### src/rtl/hatch_pkg.sv
`default_nettype none
// ============================================================================
// Module   : hatch_pkg
// Brief    : Shared widths, fetch state encoding and FIFO entry layout for the
//            hatch instruction-fetch front end.
// Revision : 1.0
// ============================================================================
package hatch_pkg;

    localparam int INSN_W     = 48;
    localparam int INSN_BYTES = 6;

    typedef enum logic [0:0] {
        RUN  = 1'b0,
        HALT = 1'b1
    } fetch_state_t;

    typedef struct packed {
        logic [INSN_W-1:0] insn;
        logic [31:0]       pc;
    } fetch_entry_t;

endpackage
`default_nettype wire

### src/rtl/hatch_fetch_fifo.sv
`default_nettype none
// ============================================================================
// Module   : hatch_fetch_fifo
// Brief    : Synchronous prefetch FIFO with flush; push and pop may coincide at
//            any occupancy, including full.
// Revision : 1.0
// ============================================================================
module hatch_fetch_fifo
    import hatch_pkg::*;
#(
    parameter int DEPTH = 4
) (
    input  logic                   clk,
    input  logic                   rst,
    input  logic                   flush,
    input  logic                   push,
    input  fetch_entry_t           push_data,
    input  logic                   pop,
    output fetch_entry_t           head,
    output logic [$clog2(DEPTH):0] count,
    output logic                   empty
);

    localparam int AW = $clog2(DEPTH);
    localparam int CW = AW + 1;
    localparam logic [CW-1:0] C_FULL = CW'(DEPTH);

    fetch_entry_t  r_mem [DEPTH];
    logic [AW-1:0] r_wr_ptr;
    logic [AW-1:0] r_rd_ptr;
    logic [CW-1:0] r_count;
    logic          w_pop;
    logic          w_push;

    assign empty  = (r_count == '0);
    assign count  = r_count;
    assign head   = r_mem[r_rd_ptr];
    assign w_pop  = pop && !empty;
    // A pop in the same cycle frees the slot a full FIFO needs for the push.
    assign w_push = push && ((r_count != C_FULL) || w_pop);

    always_ff @(posedge clk or posedge rst) begin
        if (rst) begin
            r_wr_ptr <= '0;
            r_rd_ptr <= '0;
            r_count  <= '0;
        end else if (flush) begin
            r_wr_ptr <= '0;
            r_rd_ptr <= '0;
            r_count  <= '0;
        end else begin
            if (w_push) begin
                r_wr_ptr <= r_wr_ptr + AW'(1);
            end
            if (w_pop) begin
                r_rd_ptr <= r_rd_ptr + AW'(1);
            end
            case ({w_push, w_pop})
                2'b10:   r_count <= r_count + CW'(1);
                2'b01:   r_count <= r_count - CW'(1);
                default: r_count <= r_count;
            endcase
        end
    end

    always_ff @(posedge clk) begin
        if (w_push && !flush) begin
            r_mem[r_wr_ptr] <= push_data;
        end
    end

endmodule
`default_nettype wire

### src/rtl/hatch_fetch.sv
`default_nettype none
// ============================================================================
// Module   : hatch_fetch
// Brief    : Instruction-fetch front end: walks a byte PC in 6-byte steps,
//            reads the 48-bit instruction memory, buffers and hands off to the
//            CPU. Optional bounds checking under HATCH_FETCH_BOUNDS_EN.
// Revision : 1.0
// ============================================================================
module hatch_fetch
    import hatch_pkg::*;
#(
    parameter int          DEPTH    = 4,
    parameter int          IDX_W    = 8,
    parameter logic [31:0] RESET_PC = 32'd0
) (
    input  logic              clk,
    input  logic              rst,
    input  logic              redirect_valid,
    input  logic [31:0]       redirect_addr,
    output logic              mem_rd,
    output logic [IDX_W-1:0]  mem_index,
    input  logic [INSN_W-1:0] mem_data,
    output logic              insn_valid,
    input  logic              insn_ready,
    output logic [INSN_W-1:0] insn_data,
    output logic [31:0]       insn_pc,
    output logic              misalign,
    output logic              fault
);

    localparam int CW = $clog2(DEPTH) + 1;
    localparam int OW = CW + 1;
    localparam logic [IDX_W-1:0] C_RESET_IDX = IDX_W'(RESET_PC / 32'(INSN_BYTES));

    fetch_state_t     r_state;
    fetch_state_t     w_state_nxt;
    logic [31:0]      r_fetch_pc;
    logic [IDX_W-1:0] r_fetch_idx;
    logic             r_inflight;
    logic [31:0]      r_inflight_pc;
    logic             r_misalign;
    logic             r_fault;
    fetch_entry_t     r_hold;
    fetch_entry_t     w_head;
    fetch_entry_t     w_push_entry;
    logic [CW-1:0]    w_count;
    logic             w_empty;
    logic             w_issue;
    logic             w_room;
    logic             w_tgt_aligned;
    logic             w_tgt_oob;
    logic             w_at_end;
    logic [IDX_W-1:0] w_tgt_idx;

    assign w_tgt_aligned = ((redirect_addr % 32'(INSN_BYTES)) == 32'd0);

`ifdef HATCH_FETCH_BOUNDS_EN
    localparam logic [IDX_W-1:0] C_LAST_IDX = '1;
    logic [31:0] w_tgt_word;

    assign w_tgt_word = redirect_addr / 32'(INSN_BYTES);
    assign w_tgt_idx  = w_tgt_word[IDX_W-1:0];
    assign w_tgt_oob  = ((w_tgt_word >> IDX_W) != 32'd0);
    assign w_at_end   = (r_fetch_idx == C_LAST_IDX);
`else
    assign w_tgt_idx  = IDX_W'(redirect_addr / 32'(INSN_BYTES));
    assign w_tgt_oob  = 1'b0;
    assign w_at_end   = 1'b0;
`endif

    // Credit check counts the read still in flight so the FIFO never overflows.
    assign w_room = (({1'b0, w_count} + OW'(r_inflight)) < OW'(DEPTH));

    always_ff @(posedge clk or posedge rst) begin
        if (rst) begin
            r_state <= RUN;
        end else begin
            r_state <= w_state_nxt;
        end
    end

    always_comb begin
        w_state_nxt = r_state;
        w_issue     = 1'b0;
        if (redirect_valid) begin
            w_state_nxt = (w_tgt_aligned && !w_tgt_oob) ? RUN : HALT;
        end else if ((r_state == RUN) && w_room && !rst) begin
            w_issue = 1'b1;
            // The last word is still fetched; only the wrap beyond it is refused.
            if (w_at_end) begin
                w_state_nxt = HALT;
            end
        end
    end

    assign mem_rd    = w_issue;
    assign mem_index = r_fetch_idx;

    always_ff @(posedge clk or posedge rst) begin
        if (rst) begin
            r_fetch_pc    <= RESET_PC;
            r_fetch_idx   <= C_RESET_IDX;
            r_inflight    <= 1'b0;
            r_inflight_pc <= '0;
            r_misalign    <= 1'b0;
            r_fault       <= 1'b0;
            r_hold        <= '0;
        end else begin
            if (redirect_valid) begin
                r_inflight <= 1'b0;
                if (w_tgt_aligned) begin
                    r_misalign  <= 1'b0;
                    r_fault     <= w_tgt_oob;
                    r_fetch_pc  <= redirect_addr;
                    r_fetch_idx <= w_tgt_idx;
                end else begin
                    r_misalign  <= 1'b1;
                    r_fault     <= r_fault | w_tgt_oob;
                end
            end else begin
                r_inflight <= w_issue;
                if (w_issue) begin
                    r_inflight_pc <= r_fetch_pc;
                    r_fetch_pc    <= r_fetch_pc + 32'(INSN_BYTES);
                    r_fetch_idx   <= r_fetch_idx + IDX_W'(1);
                    if (w_at_end) begin
                        r_fault <= 1'b1;
                    end
                end
            end
            if (insn_valid) begin
                r_hold <= w_head;
            end
        end
    end

    // Data returning in a redirect cycle belongs to the abandoned stream.
    assign w_push_entry = '{insn: mem_data, pc: r_inflight_pc};

    hatch_fetch_fifo #(
        .DEPTH (DEPTH)
    ) u_fifo (
        .clk       (clk),
        .rst       (rst),
        .flush     (redirect_valid),
        .push      (r_inflight && !redirect_valid),
        .push_data (w_push_entry),
        .pop       (insn_ready),
        .head      (w_head),
        .count     (w_count),
        .empty     (w_empty)
    );

    assign insn_valid = !w_empty;
    assign insn_data  = insn_valid ? w_head.insn : r_hold.insn;
    assign insn_pc    = insn_valid ? w_head.pc   : r_hold.pc;
    assign misalign   = r_misalign;
    assign fault      = r_fault;

endmodule
`default_nettype wire
### config.mk
export PLATFORM = asap7
export DESIGN_NAME = hatch_fetch
export DESIGN_NICKNAME = d
export VERILOG_FILES = /design/src/rtl/hatch_pkg.sv /design/src/rtl/hatch_fetch_fifo.sv /design/src/rtl/hatch_fetch.sv
export SDC_FILE = /design/constraint.sdc
export NUM_CORES = 1
export LEC_CHECK = 0
export BUFFER_PORTS_ARGS = -buffer_cell BUFx2_ASAP7_75t_R
export CAP_MARGIN = 10
export CORE_MARGIN = 1
export CORE_UTILIZATION = 60
export CORNER = BC
export DETAILED_ROUTE_END_ITERATION = 7
export PLACE_DENSITY = 0.83
export SLEW_MARGIN = 20
export SYNTH_ARGS = -nofsm -noshare
export SYNTH_HDL_FRONTEND = slang
export SYNTH_HIERARCHICAL = 1
export SYNTH_MINIMUM_KEEP_SIZE = 0
export SYNTH_SLANG_ARGS = --single-unit
### constraint.sdc
# times in ps, capacitances in fF
create_clock -name clk -period 970 [get_ports clk]
set_input_delay 194 -clock clk [delete_from_list [all_inputs] [get_ports clk]]
set_output_delay 194 -clock clk [all_outputs]
set_load 2 [all_outputs]
## Word level (Yosys, flattened, before mapping)

Memories as Yosys holds them, arrays and structs flattened.
Index checks and enable logic that the tools add are counted.

- Add/sub/neg operators: 7
- Div/mod/pow operators: 2
- Order comparisons: 1
- Eq/ne operators: 4
- Muxes and demuxes: 23
- Bitwise gates (word level): 2
- Reduce and logical (&&, ||, !) cells: 19

Operators by type and width:

| kind | count |
|---|---|
| 2-to-1 mux 32 bit | 4 |
| 2-to-1 mux 48 bit | 1 |
| adder 32 x 3 -> 32 bit (second input constant) | 1 |
| divider 32 x 3 -> 32 bit (second input constant) | 1 |
| zero test 32 bit | 1 |
| modulo 32 x 3 -> 32 bit (second input constant) | 1 |
| 2-to-1 mux 8 bit | 3 |
| 2-to-1 mux 1 bit | 9 |
| adder 8 x 1 -> 8 bit (second input constant) | 1 |
| 2-to-1 mux 2 bit | 4 |
| logical AND 1 bit | 6 |
| one-hot mux 3 bit (2 select lines) | 1 |
| AND reduction 2 bit | 3 |
| nonzero test 2 bit | 3 |
| adder 2 x 1 -> 2 bit (second input constant) | 2 |
| adder 3 x 1 -> 4 bit | 1 |
| less-than comparator 4 x 3 -> 1 bit (second input constant) | 1 |
| adder 3 x 1 -> 3 bit (second input constant) | 1 |
| zero test 1 bit | 3 |
| zero test 3 bit | 1 |
| 2-to-1 mux 3 bit | 1 |
| != test 3 bit (second input constant) | 1 |
| nonzero test 3 bit | 1 |
| subtractor 3 x 1 -> 3 bit (second input constant) | 1 |
| other kinds (5) | 6 |

- Register bits after elaboration: 163
- Memory bits (writable): 320
- Input bits: 84
- Output and inout bits: 92
- Memories: 1

Memories:

| memory | words | width | rd ports | clocked after Yosys merged registers in | write ports | RTL line | source |
|---|---|---|---|---|---|---|---|
| u_fifo.r_mem | 4 | 80 | 1 | 0 | 1 | hatch_fetch_fifo.sv:28 | `fetch_entry_t r_mem [DEPTH];` |

## Logic depth before layout (Yosys ltp)

Gate-level depths: netlist of run 1.

- Word-level depth: 8
- Depth in mapped cells: 31
- Gate-level depth less buffers: 25

## Cells and area by module

Netlist of run 1, hierarchy kept.

Modules (own cells, without submodules):

| module | instances | cells each | area an instance (µm²) | sequential area each (µm²) |
|---|---|---|---|---|
| hatch_fetch_fifo | 1 | 1898 | 222.272 | 95.966 |
| hatch_fetch | 1 | 1169 | 157.391 | 58.378 |

## Worst setup path after synthesis of run 1

No wires, ideal clock.

- Path kind: input-to-reg
- From: input port redirect_addr[30]
- To: register r_fetch_pc[12]
- Library setup time: 15.8 ps
- Data arrival time: 837.0 ps
- Required time: 954.2 ps
- Slack: 117.2 ps
- Stages: 28
- Buffers on the path: 4
- Cell sequence: BUFx3 OA211x2 OR3x1 OA21x2 AND4x1 AOI211x1 AO22x2 BUFx6f AND5x1 AO21x2 AOI211x1 AO21x1 OA211x2 AO221x1 OA211x2 BUFx3 OA33x2 OA211x2 NAND3x2 AO211x2 AOI221x1 OA211x2 OA31x2 OA211x2 OA31x2 BUFx3 OA21x2 OAI22x1

- Cells in the longest elaborated chain, start to end: 4

RTL lines:

| element | RTL line | source |
|---|---|---|
| from (decl) | hatch_fetch.sv:19 | `input logic [31:0] redirect_addr,` |
| modulo 32 x 3 -> 32 bit | hatch_fetch.sv:55 | `assign w_tgt_aligned = ((redirect_addr % 32'(INSN_BYTES)) == 32'd0);` |
| zero test 32 bit | hatch_fetch.sv:55 |  |
| != test 2 x 1 -> 1 bit (no line) | - |  |
| AND reduction 2 bit (no line) | - |  |
| to (signal assigned) | hatch_fetch.sv:114 | `r_fetch_pc <= redirect_addr;` |
| to (signal assigned) | hatch_fetch.sv:124 | `r_fetch_pc <= r_fetch_pc + 32'(INSN_BYTES);` |
| to (decl) | hatch_fetch.sv:37 | `logic [31:0] r_fetch_pc;` |

No other way between the ends.
A chain may end at the register's enable or synchronous reset.

## Worst setup path in the final report of run 1

- From: input port redirect_addr[29]
- To: register r_fetch_pc[28]

The elaborated chain is that of the path after synthesis.

==> metrics.log, run 1 <==
[metrics] internal power summed over all cells: 1.67 mW
[metrics] Comb power frac: 32.7%
[metrics] Sw Share: 31.7%
[metrics] via/cell ratio: 8.05
[metrics] Ant. Diodes: 0
[metrics] number of hold buffers added after cts: 0
[metrics] fillers: 3,137
[metrics] Sequential Area: 154 um^2
[metrics] post-route clock period utilization: 91.2%
[metrics] instance count of the mapped netlist: 3,067
[metrics] Netlist Area Pre-Place: 380 um^2
[metrics] Max Fclk: 1.13 GHz
[metrics] area share of the largest cell type after synthesis: 24.6%
[metrics] clk root buf: BUFx8
[metrics] Worst Hold Class: reg -> reg
[metrics] count of final max-slew check failures: 0
[metrics] combined area of the multi-input logic cells: 187 um^2
[metrics] number of nets in the layout: 3,292
[metrics] Final Instance Area: 401 um^2
[metrics] final number of setup-violating endpoints: 0
[metrics] Seq cells post-synth: 481
[metrics] count of antenna-violating nets left after detailed routing: 0
[metrics] number of clock sinks: 481
[metrics] clock edge transition at the registers on the reported setup and hold paths: 14 ps
[metrics] instance area at placement: 390 um^2
[metrics] number of buffers added on ports: 174
[metrics] class of the most critical setup path: in -> reg
[metrics] Leakage Power: 240 nW
[metrics] placer's final routability congestion estimate: 0.575
[metrics] clock latency at the later pin of the worst-skew pair: 75 ps
[metrics] per-cell routed wire length: 2.31 um
[metrics] sequential cell fraction of total power: 46.1%
[metrics] DPL Wire Length: 4.94 mm
[metrics] number of placed instances with taps included: 3,409
[metrics] share of cells above drive strength 1: 25.0%
[metrics] critical-path maximum fanout: 22
[metrics] largest area contributor in the synthesized netlist: DFFHQNx1
[metrics] post-cts gate resize count: 0
[metrics] clock buffers created by TritonCTS: 24
[metrics] critical path data arrival time: 937 ps
[metrics] areal power density over the cells: 6110 nW/um^2
[metrics] adder-cell area share of the yosys netlist: 0%
[metrics] Final Instance Count excl. Fillers: 3,457
[metrics] summed negative setup slack over all endpoints: 0 ps
[metrics] maximum number of pins on one net before global-route repair: 113
[metrics] Hold Fails Final Rpt: 0
[metrics] main combinational cell family by area after synthesis: compound AO/OA/AOI/OAI gates
[metrics] DIE WIDTH: 27.2 um
[metrics] core box area: 624 um^2
[metrics] part of the power in the clock network: 21.2%
[metrics] required time of the worst setup path: 1023 ps
[metrics] transition time at the pin with the least slew margin: 249 ps
[metrics] CTS tree: built
[metrics] global-route wire length before repair: 12.6 mm
[metrics] number of ports placed on the die boundary: 176
[metrics] sequential area share after synthesis: 40.7%
[metrics] final core occ: 64.2%
[metrics] Hold Worst Slack: 39.7 ps
[metrics] Max-Cap Viols: 0
[metrics] status: finished, final reports clean
[metrics] max_slew headroom: 22.1%
[metrics] vias in the first global route: 25,409
[metrics] overall die area: 737 um^2
[metrics] shortest clock period the worst path allows after layout: 884 ps
[metrics] switching power total: 0.777 mW
[metrics] number of library cell types mapped by synthesis: 48
[metrics] iteration-0 DRC count of the detailed router: 718
[metrics] simple-gate portion of the synthesized area: 21.4%
[metrics] share of flip-flops with an asynchronous set or reset: 33.5%
[metrics] overall overflow remaining after global route: 0
[metrics] via count of the routed design: 27,840
[metrics] global-route usage over all layers: 12.6%
[metrics] maximum level of the CTS H-tree: 1
[metrics] effective utilization at floorplan: 60.9%
[metrics] CTS Buffer Depth: 3
[metrics] Clock Skew: 8.61 ps
[metrics] height of the die: 27.2 um
[metrics] Setup Fix Bufs, Post-CTS: 0
[metrics] cell with the most instances after synthesis: INVx1
[metrics] drt pass-1 iters: 4
[metrics] fraction of the mapped netlist area in compound gates: 27.1%
[metrics] xor/xnor share of the synthesized area: 0.637%
[metrics] Post-route DRC: 0
[metrics] number of cell rows: 92
[metrics] VDD IR-drop max: 2250 uV
[metrics] synth-to-layout area growth: 5.52%
[metrics] average instance area after synthesis: 0.124 um^2
[metrics] top_reg_cell synth: DFFHQNx1
[metrics] top area cells in the synthesized netlist: DFFHQNx1 (25%), DFFASRHQNx1 (16%), OA21x2 (8.6%)
[metrics] unrepaired setup endpoints after global routing: false
[metrics] Commonest cells post-synth: INVx1 (440), AO21x1 (368), DFFHQNx1 (320), OA21x2 (320), OR3x1 (240)
[metrics] total of warnings raised by yosys: 33
[metrics] wire length after detailed routing: 8.00 mm
[metrics] Setup crit end kind: flop
[metrics] startpoint class of the critical path: input pin
==> power by group through the flow <==
stage / Combinational [mW] / Clock (mW) / Sequential, mW
4_1_cts: 0.798 / 0.520 / 1.13
2_1_floorplan: 0.647 / 0 / 1.14
3_3_place_gp: 0.782 / 0 / 1.15
5_1_grt: 0.836 / 0.538 / 1.14
3_5_place_dp: 0.795 / 0 / 1.15
6_report: 0.800 / 0.520 / 1.13
==> final timing paths <==
check / from / endpoint / slack, ps / cells after the start
max in group asynchronous: rst / r_hold[30]$_DFFE_PP0N_ / 684 / 3
min in group asynchronous: rst / u_fifo/count[0]$_DFFE_PP0P_ / 137 / 2
setup / recovery: redirect_addr[29] / r_fetch_pc[28]$_DFFE_PP0P_ / 86 / 27
hold / removal: misalign$_DFFE_PP0P_ / misalign$_DFFE_PP0P_ / 40 / 1
setup reg to reg: r_fetch_pc[1]$_DFFE_PP0P_ / r_fetch_pc[31]$_DFFE_PP0P_ / 431 / 21
hold reg to reg: misalign$_DFFE_PP0P_ / misalign$_DFFE_PP0P_ / 40 / 1
==> cell usage in the layout, fill, tap and decap left out, types with 26 or more instances in the layout <==
cell type      n
TIEHIx1      161
AO21x1       368
AND3x1       225
DFFHQNx1     320
OR4x1         26
OA211x2      101
OA22x2        31
OR3x1        238
INVx1        437
BUFx2        177
NAND2x1      221
OA21x2       320
OAI22x1       30
NOR2x1       109
DFFASRHQNx1  161
AND2x2        40
BUFx16f       26
==> final cells by class <==
type	count	share of cell area (%)
clock buffer	33	2.18
clock inverter	11	0.211
inverter	443	4.87
multi-input combinational	1894	46.7
sequential	481	38.5
tap	231	1.68
tie	162	1.77
timing repair buffer	202	4.07
==> state kept, by name, indices dropped and copies added (netlist names) <==
signal           count
mem_index            8
r_inflight           1
u_fifo/r_wr_ptr      2
misalign             1
u_fifo/r_rd_ptr      2
u_fifo/count         3
u_fifo/r_mem       320
r_hold              80
r_inflight_pc       32
r_fetch_pc          32
==> cells by family after synthesis <==
| group | after synthesis |
|---|---|
| compound gates | 969 |
| other cells | 3 |
| flops | 481 |
| buf+inv | 689 |
| simple gates | 910 |
| xor+xnor | 15 |
==> routing by layer <==
| layer | wire length, um | GRT usage (%) |
|---|---|---|
| M7 | 0 | 0 |
| M6 | 0 | 0 |
| M5 | 202 | 2.27 |
| M3 | 4020 | 26.6 |
| M2 | 2780 | 29.9 |
| M4 | 997 | 2.36 |
==> worst max-delay path, cell delays in order <==
cell and delay, ps:
BUFx2 24, INVx2 18, OA211x2 32, OR3x1 25
OA21x2 26, NAND2x2 18, AOI211x1 15, AO22x2 35
AND5x1 22, AO221x1 26, AOI211x1 26, AND2x2 26
XNOR2x2 28, AOI211x1 30, NAND2x1 24, AO32x1 31
AOI211x1 32, AND3x1 46, AND3x1 29, AO21x2 22
AND4x1 30, AO221x1 27, OA211x2 21, OA31x2 40
NOR2x2 13, BUFx3 38, OAI22x1 15
==> per-stage QoR <==
step                setup WS, ps  power (mW)
floorplan                    117        1.79
global placement            43.8        1.93
detailed placement          25.6        1.95
CTS                          101        2.45
global route                63.5        2.51
finish                      85.8        2.45
Note: power is estimated with default switching activity, not from simulation.
==> inputs of run 2 (changes only) <==
GPL_TIMING_DRIVEN = 0   (was not set)
MAX_ROUTING_LAYER = M5   (was not set)
SLEW_MARGIN = not set   (was 20)
==> run 2 against run 1 <==
Net effect:
- fmax up 2.3%
- flip-flop and latch count unchanged
- design area up 4.1%
- clock power up 8.5%
- final cell count up 6.0%
- setup slack better by 20 ps
- non-clock buffer count up 207
- clock skew up 0.73 ps
- via count up 3.2%
- worst hold slack worse by 0.53 ps
- sequential power about the same
- core utilization up 2.6 points
- critical path type unchanged
- critical endpoint unchanged
- largest cell class unchanged
==> metrics.log, run 2 (same netlist as run 1, synthesis figures left out) <==
[metrics] maximum number of pins on one net before global-route repair: 48
[metrics] max_slew headroom: 70.1%
[metrics] Reg with most FFs: u_fifo/r_mem
[metrics] total chip power: 2.52 mW
[metrics] height of the die: 27.2 um
[metrics] highest-count cells in the layout ignoring fill and taps: INVx1 (439), BUFx2 (373), AO21x1 (368)
[metrics] number of hold buffers added after cts: 0
[metrics] required time of the worst setup path: 1025 ps
[metrics] number of placed instances with taps included: 3,620
[metrics] worst stage delay on the critical path: 47 ps
[metrics] count of antenna-violating nets left after detailed routing: 0
[metrics] class of the most critical setup path: in -> reg
[metrics] setup ws final: 105 ps
[metrics] Most Frequent Cell on Critical Path: AOI211x1
[metrics] clock edge transition at the registers on the reported setup and hold paths: 14 ps
[metrics] number of nets in the layout: 3,499
[metrics] DPL Wire Length: 6.32 mm
[metrics] Final Instance Count excl. Fillers: 3,664
[metrics] number of flip-flops in the largest register: 320
[metrics] Worst Hold Class: reg -> reg
[metrics] areal power density over the cells: 6040 nW/um^2
[metrics] DIE WIDTH: 27.2 um
[metrics] number of buffers added on ports: 160
[metrics] startpoint class of the critical path: input pin
[metrics] global-route usage over all layers: 17.6%
[metrics] status: finished, final reports clean
[metrics] number of ports placed on the die boundary: 176
[metrics] Max-Cap Viols: 0
[metrics] number of cell rows: 92
[metrics] Leakage Power: 257 nW
[metrics] biggest regs: u_fifo/r_mem x320, r_hold x80
[metrics] overall die area: 737 um^2
[metrics] global-route wire length before repair: 13.2 mm
[metrics] drt pass-1 iters: 4
[metrics] Setup Fix Bufs, Post-CTS: 0
[metrics] Hold Fails Final Rpt: 0
[metrics] worst setup slack before clock tree synthesis: 47.4 ps
[metrics] final number of setup-violating endpoints: 0
[metrics] post-route clock period utilization: 89.1%
[metrics] vias in the first global route: 26,127
[metrics] count of final max-slew check failures: 0
[metrics] clock latency at the later pin of the worst-skew pair: 76 ps
[metrics] master of the slowest instance on the critical path: OA211x2
[metrics] per-cell routed wire length: 2.33 um
[metrics] core box area: 624 um^2
[metrics] CTS tree: built
[metrics] VDD IR-drop max: 2260 uV
[metrics] transition time at the pin with the least slew margin: 95.7 ps
[metrics] unrepaired setup endpoints after global routing: false
[metrics] CTS Buffer Depth: 3
[metrics] maximum level of the CTS H-tree: 1
[metrics] critical path data arrival time: 919 ps
[metrics] synth-to-layout area growth: 9.82%
[metrics] number of clock sinks: 481
[metrics] critical-path maximum fanout: 10
[metrics] share of cells above drive strength 1: 29.3%
[metrics] placer's final routability congestion estimate: 0.666
[metrics] Max Fclk: 1.16 GHz
[metrics] Setup crit end kind: flop
[metrics] Ant. Diodes: 0
[metrics] via/cell ratio: 7.84
[metrics] via count of the routed design: 28,737
[metrics] overall overflow remaining after global route: 0
[metrics] iteration-0 DRC count of the detailed router: 732
[metrics] clock buffers created by TritonCTS: 24
[metrics] Post-route DRC: 0
[metrics] Clock Skew: 9.34 ps
[metrics] summed negative setup slack over all endpoints: 0 ps
[metrics] post-cts gate resize count: 0
[metrics] wire length after detailed routing: 8.55 mm
[metrics] instance area at placement: 406 um^2
[metrics] effective utilization at floorplan: 60.9%
[metrics] clk root buf: BUFx8
[metrics] leading cell type in the layout, fill and taps excluded: INVx1
[metrics] shortest clock period the worst path allows after layout: 865 ps
[metrics] Final Instance Area: 417 um^2
[metrics] fillers: 3,112
[run 2: changes by cell type in the layout (fill, tap and decap cells not counted), sizes merged]
cell and change:
INV -3, BUF +209, CKINVDC +1
[run 2: per-stage QoR]
| step | hold slack [ps] | utilization, % |
|---|---|---|
| after floorplan | 37.3 | - |
| after global placement | 38.3 | 64.9 |
| after detailed placement | 38.6 | 65.1 |
| after CTS | 39.1 | 66.8 |
| after global routing | 40.1 | 66.8 |
| final | 39.2 | 66.8 |
[run 2: area by class of cell]
type,instances,area (um^2),share of cell area [%]
well taps,231,6.74,1.62
tie cells,162,7.09,1.70
clock buffers,35,9.91,2.38
repair buffers,163,12.6,3.03
multi-input cells,1894,187,44.8
inverters,443,19.5,4.67
plain buffers,246,18.9,4.53
clock inverters,9,1.04,0.248
flip-flops and latches,481,154,37.0
[run 2: final timing paths]
| kind | start | endpoint | slack (ps) | cells past startpoint |
|---|---|---|---|---|
| min in group asynchronous | rst | u_fifo/count[0]$_DFFE_PP0P_ | 137 | 2 |
| hold / removal | r_fetch_pc[24]$_DFFE_PP0P_ | r_fetch_pc[24]$_DFFE_PP0P_ | 39 | 1 |
| hold reg to reg | r_fetch_pc[24]$_DFFE_PP0P_ | r_fetch_pc[24]$_DFFE_PP0P_ | 39 | 1 |
| max in group asynchronous | rst | r_hold[67]$_DFFE_PP0N_ | 724 | 4 |
| setup / recovery | redirect_addr[31] | r_fetch_pc[28]$_DFFE_PP0P_ | 105 | 28 |
| setup reg to reg | r_fetch_pc[1]$_DFFE_PP0P_ | r_fetch_pc[31]$_DFFE_PP0P_ | 438 | 21 |
[run 2: power breakdown]
group          internal [mW]  total [mW]  switching (mW)
logic                  0.398       0.826           0.428
clock network          0.297       0.564           0.267
registers               1.03        1.13          0.0987
total                   1.72        2.52           0.794
[run 2: critical path: cells and delay by family]
family                 cells  cell delay [ps]
XOR/XNOR                   1               24
buffers and inverters      4               75
AND/OR/NAND/NOR            6              161
AO/OA/AOI/OAI             17              448
[run 2: routing by layer]
layer	GRT usage, %	wire length (um)	share of wire, %	vias up
M5	2.27	202	2.4	0
M2	31.2	2950	34	15418
M1	-	-	-	10874
M4	2.32	994	12	200
M3	29.4	4410	52	2245
M6	-	0	0	0
M7	-	0	0	-
==> inputs of run 3 (changes only) <==
SYNTH_HIERARCHICAL = not set   (was 1)
SYNTH_MINIMUM_KEEP_SIZE = not set   (was 0)
==> run 3 against run 2 <==
Net effect:
- critical path depth grew 1
- global-route usage shrank 1.1 points
- combinational power shrank 14%
- largest cell class unchanged
==> metrics.log, run 3 <==
[metrics] status: finished, final reports clean
[metrics] number of nets in the layout: 3,170
[metrics] clock buffers created by TritonCTS: 24
[metrics] DIE WIDTH: 26.7 um
[metrics] DPL Wire Length: 5.74 mm
[metrics] Top delay family on crit path: compound AO/OA/AOI/OAI gates
[metrics] top area cells in the synthesized netlist: DFFHQNx1 (25%), DFFASRHQNx1 (17%), AO21x1 (7.6%)
[metrics] Commonest cells post-synth: DFFHQNx1 (320), AO21x1 (317), AND2x2 (300), INVx1 (225), AOI21x1 (214)
[metrics] clock edge transition at the registers on the reported setup and hold paths: 14 ps
[metrics] R2R depth: 19
[metrics] height of the die: 26.7 um
[metrics] maximum number of pins on one net before global-route repair: 62
[metrics] global-route usage over all layers: 16.5%
[metrics] drt pass-1 iters: 4
[metrics] number of buffers added on ports: 157
[metrics] transition time at the pin with the least slew margin: 130 ps
[metrics] VDD IR-drop max: 2340 uV
[metrics] master of the slowest instance on the critical path: AOI221x1
[metrics] overall overflow remaining after global route: 0
[metrics] number of library cell types mapped by synthesis: 46
[metrics] Reg with most FFs: u_fifo.r_mem
[metrics] per-cell routed wire length: 2.30 um
[metrics] instance count of the mapped netlist: 2,741
[metrics] biggest regs: u_fifo.r_mem x320, r_hold x80
[metrics] clk root buf: BUFx8
[metrics] post-cts gate resize count: 0
[metrics] CTS tree: built
[metrics] worst reg-to-reg setup slack: 396 ps
[metrics] maximum level of the CTS H-tree: 1
[metrics] number of clock sinks: 481
[metrics] final core occ: 66.1%
[metrics] clock latency at the later pin of the worst-skew pair: 76 ps
[metrics] shortest clock period the worst path allows after layout: 871 ps
[metrics] Setup crit end kind: flop
[metrics] worst stage delay on the critical path: 38 ps
[metrics] Leakage Power: 255 nW
[metrics] largest area contributor in the synthesized netlist: DFFHQNx1
[metrics] via count of the routed design: 25,809
[metrics] global-route wire length before repair: 12.0 mm
[metrics] number of hold buffers added after cts: 0
[metrics] critical path capture point: r_fetch_pc[11]$_DFFE_PP0P_
[metrics] post-route clock period utilization: 89.8%
[metrics] WP buf/inv: 5
[metrics] class of the most critical setup path: in -> reg
[metrics] final number of setup-violating endpoints: 0
[metrics] summed negative setup slack over all endpoints: 0 ps
[metrics] CTS Buffer Depth: 3
[metrics] iteration-0 DRC count of the detailed router: 741
[metrics] Netlist Area Pre-Place: 366 um^2
[metrics] cell with the most instances after synthesis: DFFHQNx1
[metrics] areal power density over the cells: 6070 nW/um^2
[metrics] share of flip-flops with an asynchronous set or reset: 33.5%
[metrics] Ant. Diodes: 0
[metrics] Worst Hold Class: reg -> reg
[metrics] via/cell ratio: 7.85
[metrics] max_slew headroom: 59.2%
[metrics] number of cell rows: 91
[metrics] sequential area share after synthesis: 42.2%
[metrics] wire length after detailed routing: 7.56 mm
[metrics] vias in the first global route: 23,821
[metrics] count of antenna-violating nets left after detailed routing: 0
[metrics] Hold Worst Slack: 35.7 ps
[metrics] count of final max-slew check failures: 0
[metrics] synth-to-layout area growth: 9.26%
[metrics] leading cell type in the layout, fill and taps excluded: BUFx2
[metrics] effective utilization at floorplan: 60.5%
[metrics] capturing point of the worst reg2reg path: r_fetch_pc[31]$_DFFE_PP0P_
[metrics] overall die area: 713 um^2
[metrics] core box area: 605 um^2
[metrics] Clock Skew: 9.80 ps
[metrics] highest-count cells in the layout ignoring fill and taps: BUFx2 (351), DFFHQNx1 (320), AO21x1 (317)
[metrics] required time of the worst setup path: 1024 ps
[metrics] placer's final routability congestion estimate: 0.642
[metrics] Post-route DRC: 0
[metrics] Max Fclk: 1.15 GHz
[metrics] critical path data arrival time: 924 ps
[metrics] cell depth of the worst setup path: 29
[metrics] average instance area after synthesis: 0.134 um^2
[metrics] top_reg_cell synth: DFFHQNx1
[metrics] unrepaired setup endpoints after global routing: false
[metrics] startpoint class of the critical path: input pin
[metrics] Seq cells post-synth: 481
[metrics] start of the worst register-to-register path: r_fetch_pc[1]$_DFFE_PP0P_
[metrics] worst setup path startpoint: redirect_addr[31]
[metrics] number of ports placed on the die boundary: 176
[metrics] total of warnings raised by yosys: 1
[metrics] number of flip-flops in the largest register: 320
[metrics] area share of the largest cell type after synthesis: 25.5%
[metrics] Setup Fix Bufs, Post-CTS: 0
[metrics] share of cells above drive strength 1: 33.5%
[metrics] critical-path maximum fanout: 10
[metrics] Max-Cap Viols: 0
[metrics] Hold Fails Final Rpt: 0
## run 3: cell count changes in the layout (fill, tap and decap cells not counted), moves of 31 or more
| cell | previous run | this run |
|---|---|---|
| AND2x2 | 40 | 300 |
| OA211x2 | 101 | 197 |
| OR3x1 | 240 | 74 |
| AOI21x1 | 23 | 214 |
| NAND2x1 | 222 | 174 |
| AND3x1 | 227 | 71 |
| OA21x2 | 320 | 67 |
| NOR2x1 | 109 | 165 |
| OA22x2 | 31 | 0 |
| AO21x1 | 368 | 317 |
| INVx1 | 439 | 224 |
## run 3: layer usage
metal	share of wire, %	global-route usage (%)	wire length [um]
M7	0	-	0
M6	0	-	0
M5	2.3	1.95	171
M4	9.9	1.64	745
M3	52	27.6	3940
M2	36	30.0	2710
## run 3: stage by stage
| stage | worst slack [ps] | cell area (um^2) | instances | power, mW |
|---|---|---|---|---|
| after CTS | 113 | 400 | 3286 | 2.43 |
| after floorplan | 109 | 373 | 2901 | 1.78 |
| after global routing | 82.3 | 400 | 3286 | 2.49 |
| after detailed placement | 40.9 | 391 | 3242 | 1.93 |
| after global placement | 57.9 | 390 | 3240 | 1.92 |
| final | 99.4 | 400 | 3286 | 2.43 |
## run 3: cells by family after synthesis
logic type                share of synthesized area, %
xor gates and xnor gates                         0.665
and+or+nand+nor                                   21.3
AOI/OAI and AO/OA                                 28.7
buffers and inverters                             7.14
DFF                                               42.2
other                                           0.0239
## run 3: worst register-to-register path: cells and delay by family, from the launching register on
family / cells / stage delay (ps)
AO/OA/AOI/OAI: 3 / 59
AND/OR/NAND/NOR: 16 / 444
flip-flops: 1 / 55
## run 3: how the worst min path moves through the flow
stage | cells past startpoint | from | endpoint | slack [ps]
3_3_place_gp | 1 | u_fifo.r_mem[2][0]$_DFFE_PP_ | u_fifo.r_mem[2][0]$_DFFE_PP_ | 35
2_1_floorplan | 1 | u_fifo.r_mem[2][10]$_DFFE_PP_ | u_fifo.r_mem[2][10]$_DFFE_PP_ | 35
5_1_grt | 1 | u_fifo.r_mem[2][15]$_DFFE_PP_ | u_fifo.r_mem[2][15]$_DFFE_PP_ | 37
6_report | 1 | u_fifo.r_mem[2][27]$_DFFE_PP_ | u_fifo.r_mem[2][27]$_DFFE_PP_ | 36
4_1_cts | 1 | u_fifo.r_mem[2][9]$_DFFE_PP_ | u_fifo.r_mem[2][9]$_DFFE_PP_ | 36
3_5_place_dp | 1 | u_fifo.r_mem[2][4]$_DFFE_PP_ | u_fifo.r_mem[2][4]$_DFFE_PP_ | 36
## run 3: cell type report
type | instances | area (um^2)
well taps | 182 | 5.31
flip-flops and latches | 481 | 154
clock buffers | 34 | 8.66
fillers | 3057 | 205
repair buffers | 159 | 12.1
multi-input cells | 1823 | 186
plain buffers | 206 | 16.0
tie cells | 162 | 7.09
inverters | 229 | 10.1
clock inverters | 10 | 0.831
## run 3: where the power goes
part | internal (mW) | leakage, nW | total [mW] | switching, mW
clock | 0.255 | 9.11 | 0.514 | 0.259
sequential | 1.03 | 63.7 | 1.20 | 0.169
combinational | 0.370 | 182 | 0.712 | 0.342
total | 1.66 | 255 | 2.43 | 0.770
